$ cat src/rtl/riscv_enc_pkg.sv
// Shared encoding constants, command codes and loader state enum for the
// instruction stream loader and its field packer.
package riscv_enc_pkg;

    localparam logic [6:0] OPC_R   = 7'b0110011;
    localparam logic [6:0] OPC_LD  = 7'b0000011;
    localparam logic [6:0] OPC_SD  = 7'b0100011;
    localparam logic [6:0] OPC_BEQ = 7'b1100111;

    // BEQ x0,x0,0 with the core's branch opcode: a self-loop terminator.
    localparam logic [31:0] PAD_WORD = 32'h0000_0067;

    typedef enum logic [1:0] {
        CMD_R   = 2'b00,
        CMD_LD  = 2'b01,
        CMD_SD  = 2'b10,
        CMD_BEQ = 2'b11
    } cmd_op_e;

    typedef enum logic [2:0] {
        IDLE  = 3'd0,
        LOAD  = 3'd1,
        PAD   = 3'd2,
        DONE  = 3'd3,
        ERROR = 3'd4
    } state_e;

endpackage

$ cat src/rtl/instr_field_packer.sv
// Pure combinational packer: symbolic command fields -> 32-bit RV instruction
// word for the R, LD, SD and BEQ classes the core decodes.
module instr_field_packer (
    input  logic [1:0]  op,
    input  logic [2:0]  funct3,
    input  logic        f7b5,
    input  logic [4:0]  rd,
    input  logic [4:0]  rs1,
    input  logic [4:0]  rs2,
    input  logic [11:0] imm,
    output logic [31:0] instr
);
    import riscv_enc_pkg::*;

    always_comb begin
        instr = 32'h0;
        case (op)
            CMD_R:   instr = {1'b0, f7b5, 5'b0, rs2, rs1, funct3, rd, OPC_R};
            CMD_LD:  instr = {imm[11:0], rs1, funct3, rd, OPC_LD};
            CMD_SD:  instr = {imm[11:5], rs2, rs1, funct3, imm[4:0], OPC_SD};
            // imm holds offset[12:1], so its bit positions are shifted by one.
            CMD_BEQ: instr = {imm[11], imm[9:4], rs2, rs1, funct3, imm[3:0], imm[10], OPC_BEQ};
            default: instr = 32'h0;
        endcase
    end

endmodule

$ cat src/rtl/instr_stream_loader.sv
// Streams symbolic commands into imem as packed instruction words, one per cycle.
// Define INSTR_PAD_EN to append a self-loop terminator word after the last command.
module instr_stream_loader #(
    parameter int AW    = 8,
    parameter int DEPTH = 256
) (
    input  logic          clk,
    input  logic          rst_n,
    input  logic          start,
    input  logic          cmd_valid,
    output logic          cmd_ready,
    input  logic [1:0]    cmd_op,
    input  logic [2:0]    cmd_funct3,
    input  logic          cmd_f7b5,
    input  logic [4:0]    cmd_rd,
    input  logic [4:0]    cmd_rs1,
    input  logic [4:0]    cmd_rs2,
    input  logic [11:0]   cmd_imm,
    input  logic          cmd_last,
    output logic          imem_we,
    output logic [AW-1:0] imem_addr,
    output logic [31:0]   imem_wdata,
    output logic          busy,
    output logic          done,
    output logic          overflow,
    output logic [AW:0]   count
);
    import riscv_enc_pkg::*;

    localparam logic [AW:0] DEPTH_C = (AW+1)'(DEPTH);

    state_e        state_q, state_d;
    logic [AW:0]   count_q, count_d;
    logic          imem_we_q, imem_we_d;
    logic [AW-1:0] imem_addr_q, imem_addr_d;
    logic [31:0]   imem_wdata_q, imem_wdata_d;
    logic          overflow_q, overflow_d;

    logic [31:0]   enc_word;
    logic          room;
    logic          accept;
    logic          start_ok;

    instr_field_packer u_packer (
        .op     (cmd_op),
        .funct3 (cmd_funct3),
        .f7b5   (cmd_f7b5),
        .rd     (cmd_rd),
        .rs1    (cmd_rs1),
        .rs2    (cmd_rs2),
        .imm    (cmd_imm),
        .instr  (enc_word)
    );

    // The word counter doubles as the write pointer: both clear and advance together.
    assign room     = (count_q < DEPTH_C);
    assign accept   = cmd_valid && cmd_ready;
    assign start_ok = start && (state_q == IDLE || state_q == DONE || state_q == ERROR);

    always_ff @(posedge clk or negedge rst_n) begin
        if (!rst_n) begin
            state_q <= IDLE;
        end else begin
            state_q <= state_d;
        end
    end

    always_comb begin
        state_d = state_q;
        case (state_q)
            IDLE: begin
                if (start) state_d = LOAD;
            end
            LOAD: begin
                if (accept && cmd_last) begin
`ifdef INSTR_PAD_EN
                    state_d = PAD;
`else
                    state_d = DONE;
`endif
                end else if (!room) begin
                    state_d = ERROR;
                end
            end
`ifdef INSTR_PAD_EN
            PAD: begin
                state_d = room ? DONE : ERROR;
            end
`endif
            DONE, ERROR: begin
                if (start) state_d = LOAD;
            end
            default: state_d = IDLE;
        endcase
    end

    always_comb begin
        cmd_ready = (state_q == LOAD) && room;
        busy      = (state_q == LOAD) || (state_q == PAD);
        done      = (state_q == DONE);
    end

    always_comb begin
        count_d      = count_q;
        imem_we_d    = 1'b0;
        imem_addr_d  = imem_addr_q;
        imem_wdata_d = imem_wdata_q;
        overflow_d   = overflow_q;
        if (start_ok) begin
            count_d    = '0;
            overflow_d = 1'b0;
        end else if (accept) begin
            imem_we_d    = 1'b1;
            imem_addr_d  = count_q[AW-1:0];
            imem_wdata_d = enc_word;
            count_d      = count_q + (AW+1)'(1);
        end else if (state_q == LOAD && !room) begin
            overflow_d = 1'b1;
        end
`ifdef INSTR_PAD_EN
        else if (state_q == PAD) begin
            if (room) begin
                imem_we_d    = 1'b1;
                imem_addr_d  = count_q[AW-1:0];
                imem_wdata_d = PAD_WORD;
                count_d      = count_q + (AW+1)'(1);
            end else begin
                overflow_d = 1'b1;
            end
        end
`endif
    end

    always_ff @(posedge clk or negedge rst_n) begin
        if (!rst_n) begin
            count_q      <= '0;
            imem_we_q    <= 1'b0;
            imem_addr_q  <= '0;
            imem_wdata_q <= '0;
            overflow_q   <= 1'b0;
        end else begin
            count_q      <= count_d;
            imem_we_q    <= imem_we_d;
            imem_addr_q  <= imem_addr_d;
            imem_wdata_q <= imem_wdata_d;
            overflow_q   <= overflow_d;
        end
    end

    assign imem_we    = imem_we_q;
    assign imem_addr  = imem_addr_q;
    assign imem_wdata = imem_wdata_q;
    assign overflow   = overflow_q;
    assign count      = count_q;

endmodule

$ cat config.mk
export PLATFORM = asap7
export DESIGN_NAME = instr_stream_loader
export DESIGN_NICKNAME = d
export VERILOG_FILES = /design/src/rtl/riscv_enc_pkg.sv /design/src/rtl/instr_field_packer.sv /design/src/rtl/instr_stream_loader.sv
export SDC_FILE = /design/constraint.sdc
export NUM_CORES = 1
export LEC_CHECK = 0
export ABC_CLOCK_PERIOD_IN_PS = 350
export BUFFER_PORTS_ARGS = -buffer_cell BUFx2_ASAP7_75t_R
export CAP_MARGIN = 20
export CORE_MARGIN = 1
export CORE_UTILIZATION = 53
export CORNER = TC
export DETAILED_ROUTE_END_ITERATION = 10
export GPL_TIMING_DRIVEN = 0
export PLACE_DENSITY = 0.88
export SLEW_MARGIN = 10
export SYNTH_ARGS = -nofsm -noshare
export SYNTH_HDL_FRONTEND = slang
export SYNTH_SLANG_ARGS = --single-unit
$ cat constraint.sdc
# times in ps, capacitances in fF
create_clock -name clk -period 350 [get_ports clk]
set_clock_uncertainty 5 [all_clocks]
set_input_delay 17.5 -clock clk [delete_from_list [all_inputs] [get_ports clk]]
set_output_delay 17.5 -clock clk [all_outputs]
set_load 3 [all_outputs]
==> results.txt, run 1 <==
Summing the sequential cell areas from Yosys gives 48.88% of the chip area. The final critical path takes up 83.44% of the cycle. The most used flip-flop cell after synthesis is DFFASRHQNx1_ASAP7_75t_R. The global placement routability congestion came out at 0.5683.

The largest vdd supply drop came out at 0.003273 V. The run finished with clean final reports. The placed wire-length estimate after detailed placement is 651.1 µm. The vertical die dimension came out at 10.64 µm. The total number of vias is 3215. The number of core rows came out at 31. The die outline area is 113.2 µm².

The post-route DRC violation count is 0. The number of top-level pins is 92. The largest net degree at the start of global routing came out at 52. STA puts the critical path data arrival time at 332 ps.

The routed wirelength normalized by instance count came out at 1.620 µm. The synthesis warning total came out at 1. The die outline width came out at 10.64 µm.

The top cell type's share of synthesized area is 48.88%. The synthesized area per cell came out at 0.1369 µm². TritonCTS built the clock tree. The setup slack of the critical path after layout came out at 57.95 ps.

The relative slew slack came out at 30.60%. The final period demand of the worst path is 292.1 ps. The sum of routed wire length over all layers came out at 857 µm.

The sort of element at the start of the critical path is a register. The core footprint is 71.86 µm². In this run the cell area of the synthesized design comes to 39.56 µm².

The number of max-slew violations in the final report came to 0. The overall global routing resource usage is 9.556%. The distinct cell type count of the synthesized netlist is 34. The number of DRC markers in iteration 0 is 83. The final-report hold violation count came out at 0. In this run the remaining antenna-violating nets after routing total 0. The tightest min-delay check is of the input pin to register type. The number of global-route vias before repair is 3088. For this run, the post-layout net count is 505. After routing, the total negative slack on setup checks comes to 0 ps. The number of cells in the finished layout apart from fillers came out at 529. The effective utilization at floorplan came out at 55.04%. The delay of the slowest critical-path stage is 87 ps. The number of max-capacitance violations reported is 0. For the worst setup path, the data required time is 390 ps.

The number of clock sinks came out at 51. The worst setup path is of the register to register kind. The transition time at the pin with the least slew margin came out at 222.1 ps. The number of antenna diodes in the final layout is 0.

The critical path goes through INVx1, OR4x2, INVx3, BUFx4f, AO32x1, BUFx2. Dividing total power by cell area gives a power density of 11910 nW/µm². The synthesis-to-layout area growth came out at 34.28%. The fraction of registers with async set/reset came out at 100.0%. The top cell type by total area after synthesis is DFFASRHQNx1_ASAP7_75t_R. The number of levels in the clock H-tree came out at 2. The category of the worst setup path capture point is a register. The placed standard-cell area came out at 50.04 µm². The wire length of the first global-routing pass is 1405 µm. The pre-CTS worst setup slack is 70.06 ps. The reported leakage power is 36.91 nW. In this run the tool buffered the top-level ports with 89 buffer cells. The maximum frequency from static timing analysis is 3424 MHz. The ratio of cells with drive above 1 in the final layout is 46.68%. The clock network latency to the later pin of the worst-skew pair came out at 55 ps. The first-pass detailed-route iteration total came out at 4. Counting flops and latches in the post-synthesis netlist gives 51.

The maximum fanout count along the critical path is 10. The number of instances in the placed design came out at 490. The root buffer selected by CTS is BUFx2_ASAP7_75t_R.

Yosys attributes the largest share of cell area to DFFASRHQNx1_ASAP7_75t_R (49%), AO21x1_ASAP7_75t_R (7.5%), INVx1_ASAP7_75t_R (6.7%). The maximum count of clock buffers along a single path is 2. The remaining global-route overflow came out at 0.

Counting the buffers created by CTS gives 5. The design area came out at 53.11 µm². The synthesized netlist cell count is 289. Setup repair after global routing left no endpoint under its margin.

The setup violation total in the final timing report is 0. The clock-pin slew reported for the worst setup and hold paths after clock tree synthesis came out at 43 ps. The routed via count divided by cell count came out at 6.078.

For this design, the slowest cell found on the critical path is DFFASRHQNx1_ASAP7_75t_R.
final timing paths:
| kind | start | to | slack, ps | depth (start not counted) |
|---|---|---|---|---|
| max | state_q[2]$_DFFE_PN0P_ | state_q[1]$_DFFE_PN0P_ | 58 | 6 |
| min | cmd_rs1[2] | imem_wdata[17]$_DFFE_PN0P_ | 3 | 4 |
| max reg2reg | state_q[2]$_DFFE_PN0P_ | state_q[1]$_DFFE_PN0P_ | 58 | 6 |
| min reg2reg | imem_wdata[7]$_DFFE_PN0P_ | imem_wdata[7]$_DFFE_PN0P_ | 48 | 1 |
| max in group asynchronous | rst_n | imem_wdata[15]$_DFFE_PN0P_ | 282 | 2 |
| min in group asynchronous | rst_n | imem_addr[2]$_DFFE_PN0P_ | 12 | 2 |
cell usage after synthesis (2+ instances only):
cell,count
OR3x1_ASAP7_75t_R,13
AO31x2_ASAP7_75t_R,3
OR4x1_ASAP7_75t_R,2
OA21x2_ASAP7_75t_R,22
AO21x1_ASAP7_75t_R,34
AO221x1_ASAP7_75t_R,4
INVx1_ASAP7_75t_R,61
AND3x1_ASAP7_75t_R,6
BUFx6f_ASAP7_75t_R,2
DFFASRHQNx1_ASAP7_75t_R,51
AND4x1_ASAP7_75t_R,2
NAND2x1_ASAP7_75t_R,12
BUFx2_ASAP7_75t_R,15
OA211x2_ASAP7_75t_R,9
AND2x2_ASAP7_75t_R,22
NOR2x1_ASAP7_75t_R,2
OR2x2_ASAP7_75t_R,6
AO32x1_ASAP7_75t_R,3
XOR2x2_ASAP7_75t_R,2
OAI21x1_ASAP7_75t_R,4
metal layers:
layer / GRT usage, % / share of wire, % / vias up / wire [µm]
M1: - / - / 1233 / -
M2: 19.79 / 33 / 1671 / 279
M3: 20.44 / 50 / 267 / 430
M4: 3.787 / 14 / 44 / 119
M5: 2.476 / 3.2 / 0 / 27
M6: 0 / 0 / 0 / 0
M7: 0 / 0 / - / 0
cell families after synthesis:
logic type	synth area share (%)
AOI/OAI and AO/OA	22.63
buffers and inverters	10.95
and+or+nand+nor	16.11
DFF	48.88
xor gates and xnor gates	1.216
other	0.2212
worst max-delay path: cells and delay by family (launching register included):
kind | cells | cell delay, ps
AO/OA/AOI/OAI | 1 | 30
buffers and inverters | 4 | 99
flip-flops | 1 | 87
AND/OR/NAND/NOR | 1 | 56
flip-flops by register name, summed over array words and instances, names as in the netlist:
| signal | flops |
|---|---|
| imem_wdata | 29 |
| overflow | 1 |
| imem_we | 1 |
| imem_addr | 8 |
| count | 9 |
| state_q | 3 |
power by group:
part	switching, mW	internal (mW)
combinational	0.166	0.140
sequential	0.0240	0.216
clock	0.0509	0.0362
final cells by class:
cell class,instances,area (µm²)
buffer,19,1.589
fill,400,18.75
sequential,51,19.33
timing repair buffer,121,8.821
tap,62,1.808
inverter,62,2.741
tie,52,2.274
multi-input combinational,155,15.80
clock buffer,7,0.7436
stage by stage:
| stage | utilization, % | total power, mW | hold slack (ps) |
|---|---|---|---|
| after floorplan | - | 0.4554 | -8.663 |
| after global placement | 69.63 | 0.5408 | 36.24 |
| after detailed placement | 69.63 | 0.5447 | 36.62 |
| after CTS | 73.50 | 0.6346 | 0.4783 |
| after global routing | 73.91 | 0.6555 | 0.2214 |
| final | 73.91 | 0.6328 | 2.935 |
placed cells by master (no fill, tap or decap), drive strengths merged:
cell         n
BUF        147
INV         62
DFFASRHQN   51
TIEHI       51
AO21        35
AND2        22
OA21        22
OR3         13
NAND2       12
OA211        9
AND3         7
OR2          6
OAI21        4
AO221        4
AO32         3
AO31         3
OR4          3
XOR2         2
NOR2         2
AND4         2
AOI21        1
AND5         1
OR5          1
OAI22        1
OA31         1
XNOR2        1
TIELO        1
repair_timing:
item | CTS | global route
endpoints found under the setup margin | 0 | 0
hold buffers | 28 | 4
resized for setup | 0 | 0
hold endpoints to repair | 42 | 4
setup buffers | 0 | 0
(Power assumes the default switching activity.)
==> run 2, diff against run 1 <==
--- a/config.mk
+++ b/config.mk
@@ -5,7 +5,7 @@
 export SDC_FILE = /design/constraint.sdc
 export NUM_CORES = 1
 export LEC_CHECK = 0
-export ABC_CLOCK_PERIOD_IN_PS = 350
+export ABC_CLOCK_PERIOD_IN_PS = 280
 export BUFFER_PORTS_ARGS = -buffer_cell BUFx2_ASAP7_75t_R
 export CAP_MARGIN = 20
 export CORE_MARGIN = 1
==> constraint.sdc (replaced) <==
# times in ps, capacitances in fF
create_clock -name clk -period 280 [get_ports clk]
set_clock_uncertainty 5 [all_clocks]
set_input_delay 14 -clock clk [delete_from_list [all_inputs] [get_ports clk]]
set_output_delay 14 -clock clk [all_outputs]
set_load 3 [all_outputs]
==> run 2 against run 1 <==
Compared with the run above: clock power increased by 25%; worst hold slack improved by 0.76 ps; largest cell class unchanged; via count increased by 2.0%; routed wire length is 3.3% higher.
==> results.txt, run 2 (synthesis results as in run 1) <==
The number of clock sinks is 51. The number of flip-flops under the largest register name is 29. The number of nets in the finished design is 519. The vertical die dimension came out at 10.64 µm. The count of input and output buffers came out at 89. For this block, the routed nets add up to 885 µm of wire.

Global routing used 9.895% of the available tracks across all layers. The number of top-level pins came out at 92. Timing analysis after detailed placement gives a worst setup slack of 0.06320 ps. The clock network latency to the later pin of the worst-skew pair is 55 ps.

The effective utilization at floorplan came out at 55.04%. The critical path is of the register to register type. The part of the cycle the worst path needs came out at 97.71%.

The maximum count of clock buffers along a single path is 2. The core footprint is 71.86 µm². The first routing iteration left 116 violations. Combinational cells account for 48.9% of the total power.

The ratio of cells with drive above 1 in the final layout came out at 48.44%. The setup violation total in the final timing report came out at 0. The number of global-route vias before repair is 3185. The overall power is 799.6 µW. Data on the critical path arrives at its endpoint at 312 ps.

The wire-length estimate of the detail-placed layout is 651.1 µm. Leaving out fill and tap cells, the most frequent cell in the layout is BUFx2_ASAP7_75t_R. The routed wirelength normalized by instance count is 1.630 µm.

Cell internal power was estimated by the tool at 496.2 µW. The number of clock buffers added by TritonCTS is 5. The largest net degree at the start of global routing is 52.

The min-delay analysis places its worst path in the category input pin to register. The clock-pin slew reported for the worst setup and hold paths after clock tree synthesis is 44 ps. The run finished with clean final reports. The number of max-slew violations in the final report came out at 0. Along the worst path, the maximum fanout reaches 10. The maximum frequency from static timing analysis is 3655 MHz.

For the pin with the worst max-slew slack, the measured transition is 223.2 ps. The worst-case IR drop observed on VDD is 0.003827 V. The sequential cell fraction of total power came out at 37.5%. TritonCTS built the clock tree.

The global placement routability congestion is 0.5683. The analysis attributes to net switching a power of 303.4 µW. In this run the core area contains 31 standard-cell rows.

The first-pass detailed-route iteration total is 3. The category of the worst setup path capture point is a register. The top cell types in the final layout, fill and taps aside, are BUFx2_ASAP7_75t_R (149), INVx1_ASAP7_75t_R (60), DFFASRHQNx1_ASAP7_75t_R (51), TIEHIx1_ASAP7_75t_R (51), AO21x1_ASAP7_75t_R (34). The final period demand of the worst path came out at 273.6 ps. The number of nets with antenna violations after routing is 0. The reported leakage power came out at 38.60 nW. The number of levels in the clock H-tree is 2. Net switching is 37.94% of the power. The remaining global-route overflow is 0. In the routed layout, each cell is associated on average with a via count of 6.037. Dividing total power by cell area gives a power density of 14710 nW/µm². The relative slew slack came out at 30.24%. The total number of vias is 3278. The die outline width came out at 10.64 µm. The post-route core utilization came out at 75.65%. The root buffer selected by CTS is BUFx2_ASAP7_75t_R. The synthesis-to-layout area growth is 37.45%. The first global-routing pass estimated 1449 µm of wire.

0 antenna diodes ended up in the layout. The post-route DRC violation count came out at 0. The die outline area came out at 113.2 µm². The required time reported for the critical path endpoint is 319 ps.

The number of max-capacitance violations reported came out at 0. The relative contribution of the clock network to total power is 13.6%. STA classifies the critical path startpoint as a register. The worst path meets setup with 6.400 ps of slack.

The final-report hold violation count is 0.
==> run 2: timing repair <==
item | in CTS | in global routing
pin swaps | 0 | 1
resized for setup | 0 | 6
endpoints found under the setup margin | 3 | 8
hold buffers | 41 | 1
setup buffers | 1 | 3
endpoints found under the hold margin | 84 | 1
==> run 2: cell type report <==
cell class	count	area (µm²)
fill	382	17.50
tie	52	2.274
tap	62	1.808
timing repair buffer	135	9.958
clock buffer	7	0.7436
multi-input combinational	155	15.80
buffer	19	1.677
sequential	51	19.33
inverter	62	2.770
==> run 2: worst paths after layout <==
kind	to	slack (ps)	startpoint	depth (start not counted)
setup / recovery	count[1]$_DFFE_PN0P_	6	state_q[1]$_DFFE_PN0P_	7
hold / removal	imem_wdata[26]$_DFFE_PN0P_	4	cmd_imm[5]	4
setup reg to reg	count[1]$_DFFE_PN0P_	6	state_q[1]$_DFFE_PN0P_	7
hold reg to reg	imem_wdata[7]$_DFFE_PN0P_	49	imem_wdata[7]$_DFFE_PN0P_	1
max in group asynchronous	count[0]$_DFFE_PN0P_	215	rst_n	2
min in group asynchronous	imem_addr[2]$_DFFE_PN0P_	8	rst_n	2
==> run 2: per-layer routing <==
layer  track usage (%)  vias up  wire (µm)
M4               3.606       46        113
M2               20.57     1713        287
M7                   0        -          0
M6                   0        0          0
M3               21.44      258        455
M5               2.438        0         29
M1                   -     1261          -
==> run 2: per-stage QoR <==
step / area [µm²] / TNS (ps) / hold WS (ps) / cells
after detailed placement: 50.04 / 0 / 33.12 / 490
final: 54.37 / 0 / 3.692 / 543
after CTS: 53.86 / 0 / 0.3085 / 539
after global routing: 54.37 / -0.2173 / 0.3227 / 543
after floorplan: 41.74 / 0 / -12.16 / 339
after global placement: 50.04 / 0 / 32.74 / 490
==> run 2: power groups by stage <==
stage	Clock [mW]	Sequential (mW)	Combinational, mW
detailed placement	0	0.308	0.373
global route	0.116	0.304	0.409
finish	0.109	0.300	0.391
global placement	0	0.306	0.370
CTS	0.111	0.300	0.385
floorplan	0	0.303	0.266
==> run 2: worst max-delay path, cell delays in order, from the launching register on <==
cell	delay, ps
DFFASRHQNx1_ASAP7_75t_R	69
BUFx6f_ASAP7_75t_R	25
NAND2x1_ASAP7_75t_R	11
OR4x2_ASAP7_75t_R	59
INVx4_ASAP7_75t_R	19
BUFx6f_ASAP7_75t_R	23
AO21x1_ASAP7_75t_R	20
AND3x2_ASAP7_75t_R	28
==> run 3, diff against run 2 <==
--- a/config.mk
+++ b/config.mk
@@ -5,7 +5,7 @@
 export SDC_FILE = /design/constraint.sdc
 export NUM_CORES = 1
 export LEC_CHECK = 0
-export ABC_CLOCK_PERIOD_IN_PS = 280
+export ABC_CLOCK_PERIOD_IN_PS = 253
 export BUFFER_PORTS_ARGS = -buffer_cell BUFx2_ASAP7_75t_R
 export CAP_MARGIN = 20
 export CORE_MARGIN = 1
==> constraint.sdc (replaced) <==
# times in ps, capacitances in fF
create_clock -name clk -period 253 [get_ports clk]
set_clock_uncertainty 5 [all_clocks]
set_input_delay 12.65 -clock clk [delete_from_list [all_inputs] [get_ports clk]]
set_output_delay 12.65 -clock clk [all_outputs]
set_load 3 [all_outputs]
==> run 3 against run 2 <==
Compared with the run above: worst setup slack worse by 15 ps; clock-buffer cell count up 1; the run now ends with setup timing unresolved; routed wire length increased by 5.8%.
==> results.txt, run 3 (synthesis results as in run 1) <==
The number of cells in the finished layout apart from fillers came out at 551. The clock-pin slew reported for the worst setup and hold paths after clock tree synthesis is 43 ps. Wires add up to 936 µm.

0 antenna diodes ended up in the layout. Using the TritonRoute via totals, the vias-per-cell ratio works out to 6.125. The path class of the tightest hold or removal check is input pin to register. Entering global routing, the biggest net connects 52 pins. The number of max-capacitance violations reported is 0. The core footprint is 71.86 µm². Leaving out fill and tap cells, the most frequent cell in the layout is BUFx2_ASAP7_75t_R. The largest vdd supply drop is 0.003689 V. In the final layout, the multi-input gates occupy 15.92 µm². The overall power is 892.8 µW. The global placement routability congestion came out at 0.5711. The number of instances in the placed design came out at 490.

The worst setup path is launched from a register. The synthesis-to-layout area growth is 39.40%. Timing analysis after detailed placement gives a worst setup slack of -24.77 ps. The pre-antenna-repair detailed-routing pass consisted of 6 iterations. The ratio of cells with drive above 1 in the final layout came out at 49.49%.

After layout, the worst path uses 103.5% of the clock period. The relative slew slack is 31.29%. Setup violations remaining at the end of the flow were counted as 29. For this run, global-route usage on M2 was measured as 21.03%. In the global route stage, M4 resource usage came out at 4.652%.

Global routing finished with a remaining overflow of 0. In this run the clock root is driven by a BUFx2_ASAP7_75t_R. The maximum count of clock buffers along a single path came out at 2. The number of nets in the finished design came out at 526. TritonCTS created 5 clock buffers.

The worst-case reg-to-reg path depth came out at 7. Along the worst path, the maximum fanout reaches 10. After legalization and detailed placement, the total HPWL measured 648.2 µm. Dividing the detail-routed wire length by the instance count gives 1.699 µm. The worst register-to-register path ends at count[1]$_DFFE_PN0P_. The worst register-to-register path begins at state_q[1]$_DFFE_PN0P_. The worst setup path is captured at a register.

The required time reported for the critical path endpoint is 292 ps. After layout, the minimum clock period comes to 261.9 ps. The number of DRC markers in iteration 0 came out at 49. The number of levels in the clock H-tree is 2. TritonCTS built the clock tree. The die outline area is 113.2 µm². The number of clock sinks came out at 51. The wire length of the first global-routing pass came out at 1492 µm. The floorplan has 31 rows.

The vertical die dimension came out at 10.64 µm. The final-report hold violation count came out at 0. Global routing consumed, on the M3 layer, 21.58% of the routing resources. The critical setup path kind is register to register.

In the global route stage, overall resource usage came out at 10.26%. The die outline width is 10.64 µm. In this run the most used layer during global routing was M3. For hold timing, the worst endpoint is imem_wdata[7]$_DFFE_PN0P_. The checks that failed: setup timing. Setup slack on the critical path of the routed design comes to -8.932 ps. The number of max-slew violations in the final report is 0. The clock network latency to the later pin of the worst-skew pair came out at 56 ps. The maximum frequency from static timing analysis is 3818 MHz. 92 I/O pins were placed.

Setup repair after global routing could not meet its margin everywhere. The source of the worst hold timing path is cmd_imm[0]. For this run, design rule violations remaining after detail routing come to 0. The ratio of total power to cell area came out at 16190 nW/µm². Data arrives at the worst endpoint at 301 ps. Summing all flip-flop and latch instances after layout gives 19.33 µm².

The reported leakage power came out at 39.58 nW. The flow ran to the end, but the final reports show violations. Once detail routing completed, the nets flagged for antenna violations numbered 0. The transition time at the pin with the least slew margin is 219.9 ps.

The number of global-route vias before repair is 3206. The count of input and output buffers is 89. The number of flip-flops under the largest register name came out at 29. The number of filler cells placed in the layout is 382. The total number of vias is 3375.

The worst hold path passes through 5 cells. The worst setup slack for register-to-register paths is -9 ps. In the layout the commonest cells are BUFx2_ASAP7_75t_R (154), INVx1_ASAP7_75t_R (60), DFFASRHQNx1_ASAP7_75t_R (51), TIEHIx1_ASAP7_75t_R (51), AO21x1_ASAP7_75t_R (34).

The effective utilization at floorplan is 55.04%.
## run 3: worst max-delay path, stage by stage (launching register included)
cell                     delay (ps)
DFFASRHQNx1_ASAP7_75t_R          67
BUFx6f_ASAP7_75t_R               23
NAND2x2_ASAP7_75t_R               9
OR4x2_ASAP7_75t_R                56
INVx4_ASAP7_75t_R                18
BUFx6f_ASAP7_75t_R               23
AO21x1_ASAP7_75t_R               19
AND3x2_ASAP7_75t_R               27
## run 3: cell type report
cell class	count	area share [%]
Buffer	19	3.041
Clock buffer	8	1.296
Inverter	62	5.024
Multi-Input combinational cell	155	28.87
Sequential cell	51	35.06
Tap cell	62	3.279
Tie cell	52	4.125
Timing Repair Buffer	142	19.30
## run 3: worst max-delay path by stage
stage | startpoint | end | depth (start not counted)
after floorplan | state_q[2]$_DFFE_PN0P_ | count[1]$_DFFE_PN0P_ | 6
after global placement | state_q[2]$_DFFE_PN0P_ | count[1]$_DFFE_PN0P_ | 6
after detailed placement | state_q[2]$_DFFE_PN0P_ | count[1]$_DFFE_PN0P_ | 6
after CTS | state_q[1]$_DFFE_PN0P_ | count[1]$_DFFE_PN0P_ | 7
after global routing | state_q[1]$_DFFE_PN0P_ | count[1]$_DFFE_PN0P_ | 7
final | state_q[1]$_DFFE_PN0P_ | count[1]$_DFFE_PN0P_ | 7
## run 3: layer usage
metal	routed length, µm	vias up
M1	-	1276
M4	136	48
M5	37	0
M7	0	-
M6	0	0
M3	469	289
M2	293	1762
## run 3: report_power, final
group / total [mW] / switching (mW) / internal (mW)
clock: 0.115 / 0.0704 / 0.0445
sequential: 0.330 / 0.0312 / 0.299
combinational: 0.448 / 0.238 / 0.210
## run 3: what timing repair did
action                                  4_1_cts  5_1_grt
hold buffers                                 42        4
gates resized for setup                       7        3
endpoints found under the hold margin        84        3
endpoints found under the setup margin       48       41
pin swaps                                     2        5
setup buffers                                 5        2
## run 3: through the flow
stage | util [%] | hold slack (ps) | cell area [µm²] | setup TNS, ps
6_report | 76.73 | 2.660 | 55.14 | -123.7
4_1_cts | 75.94 | 0.02560 | 54.57 | -177.9
3_5_place_dp | 69.63 | 32.12 | 50.04 | -527.7
2_1_floorplan | - | -13.51 | 41.74 | -9.410
5_1_grt | 76.73 | 0.7292 | 55.14 | -245.8
3_3_place_gp | 69.63 | 31.37 | 50.04 | -418.9
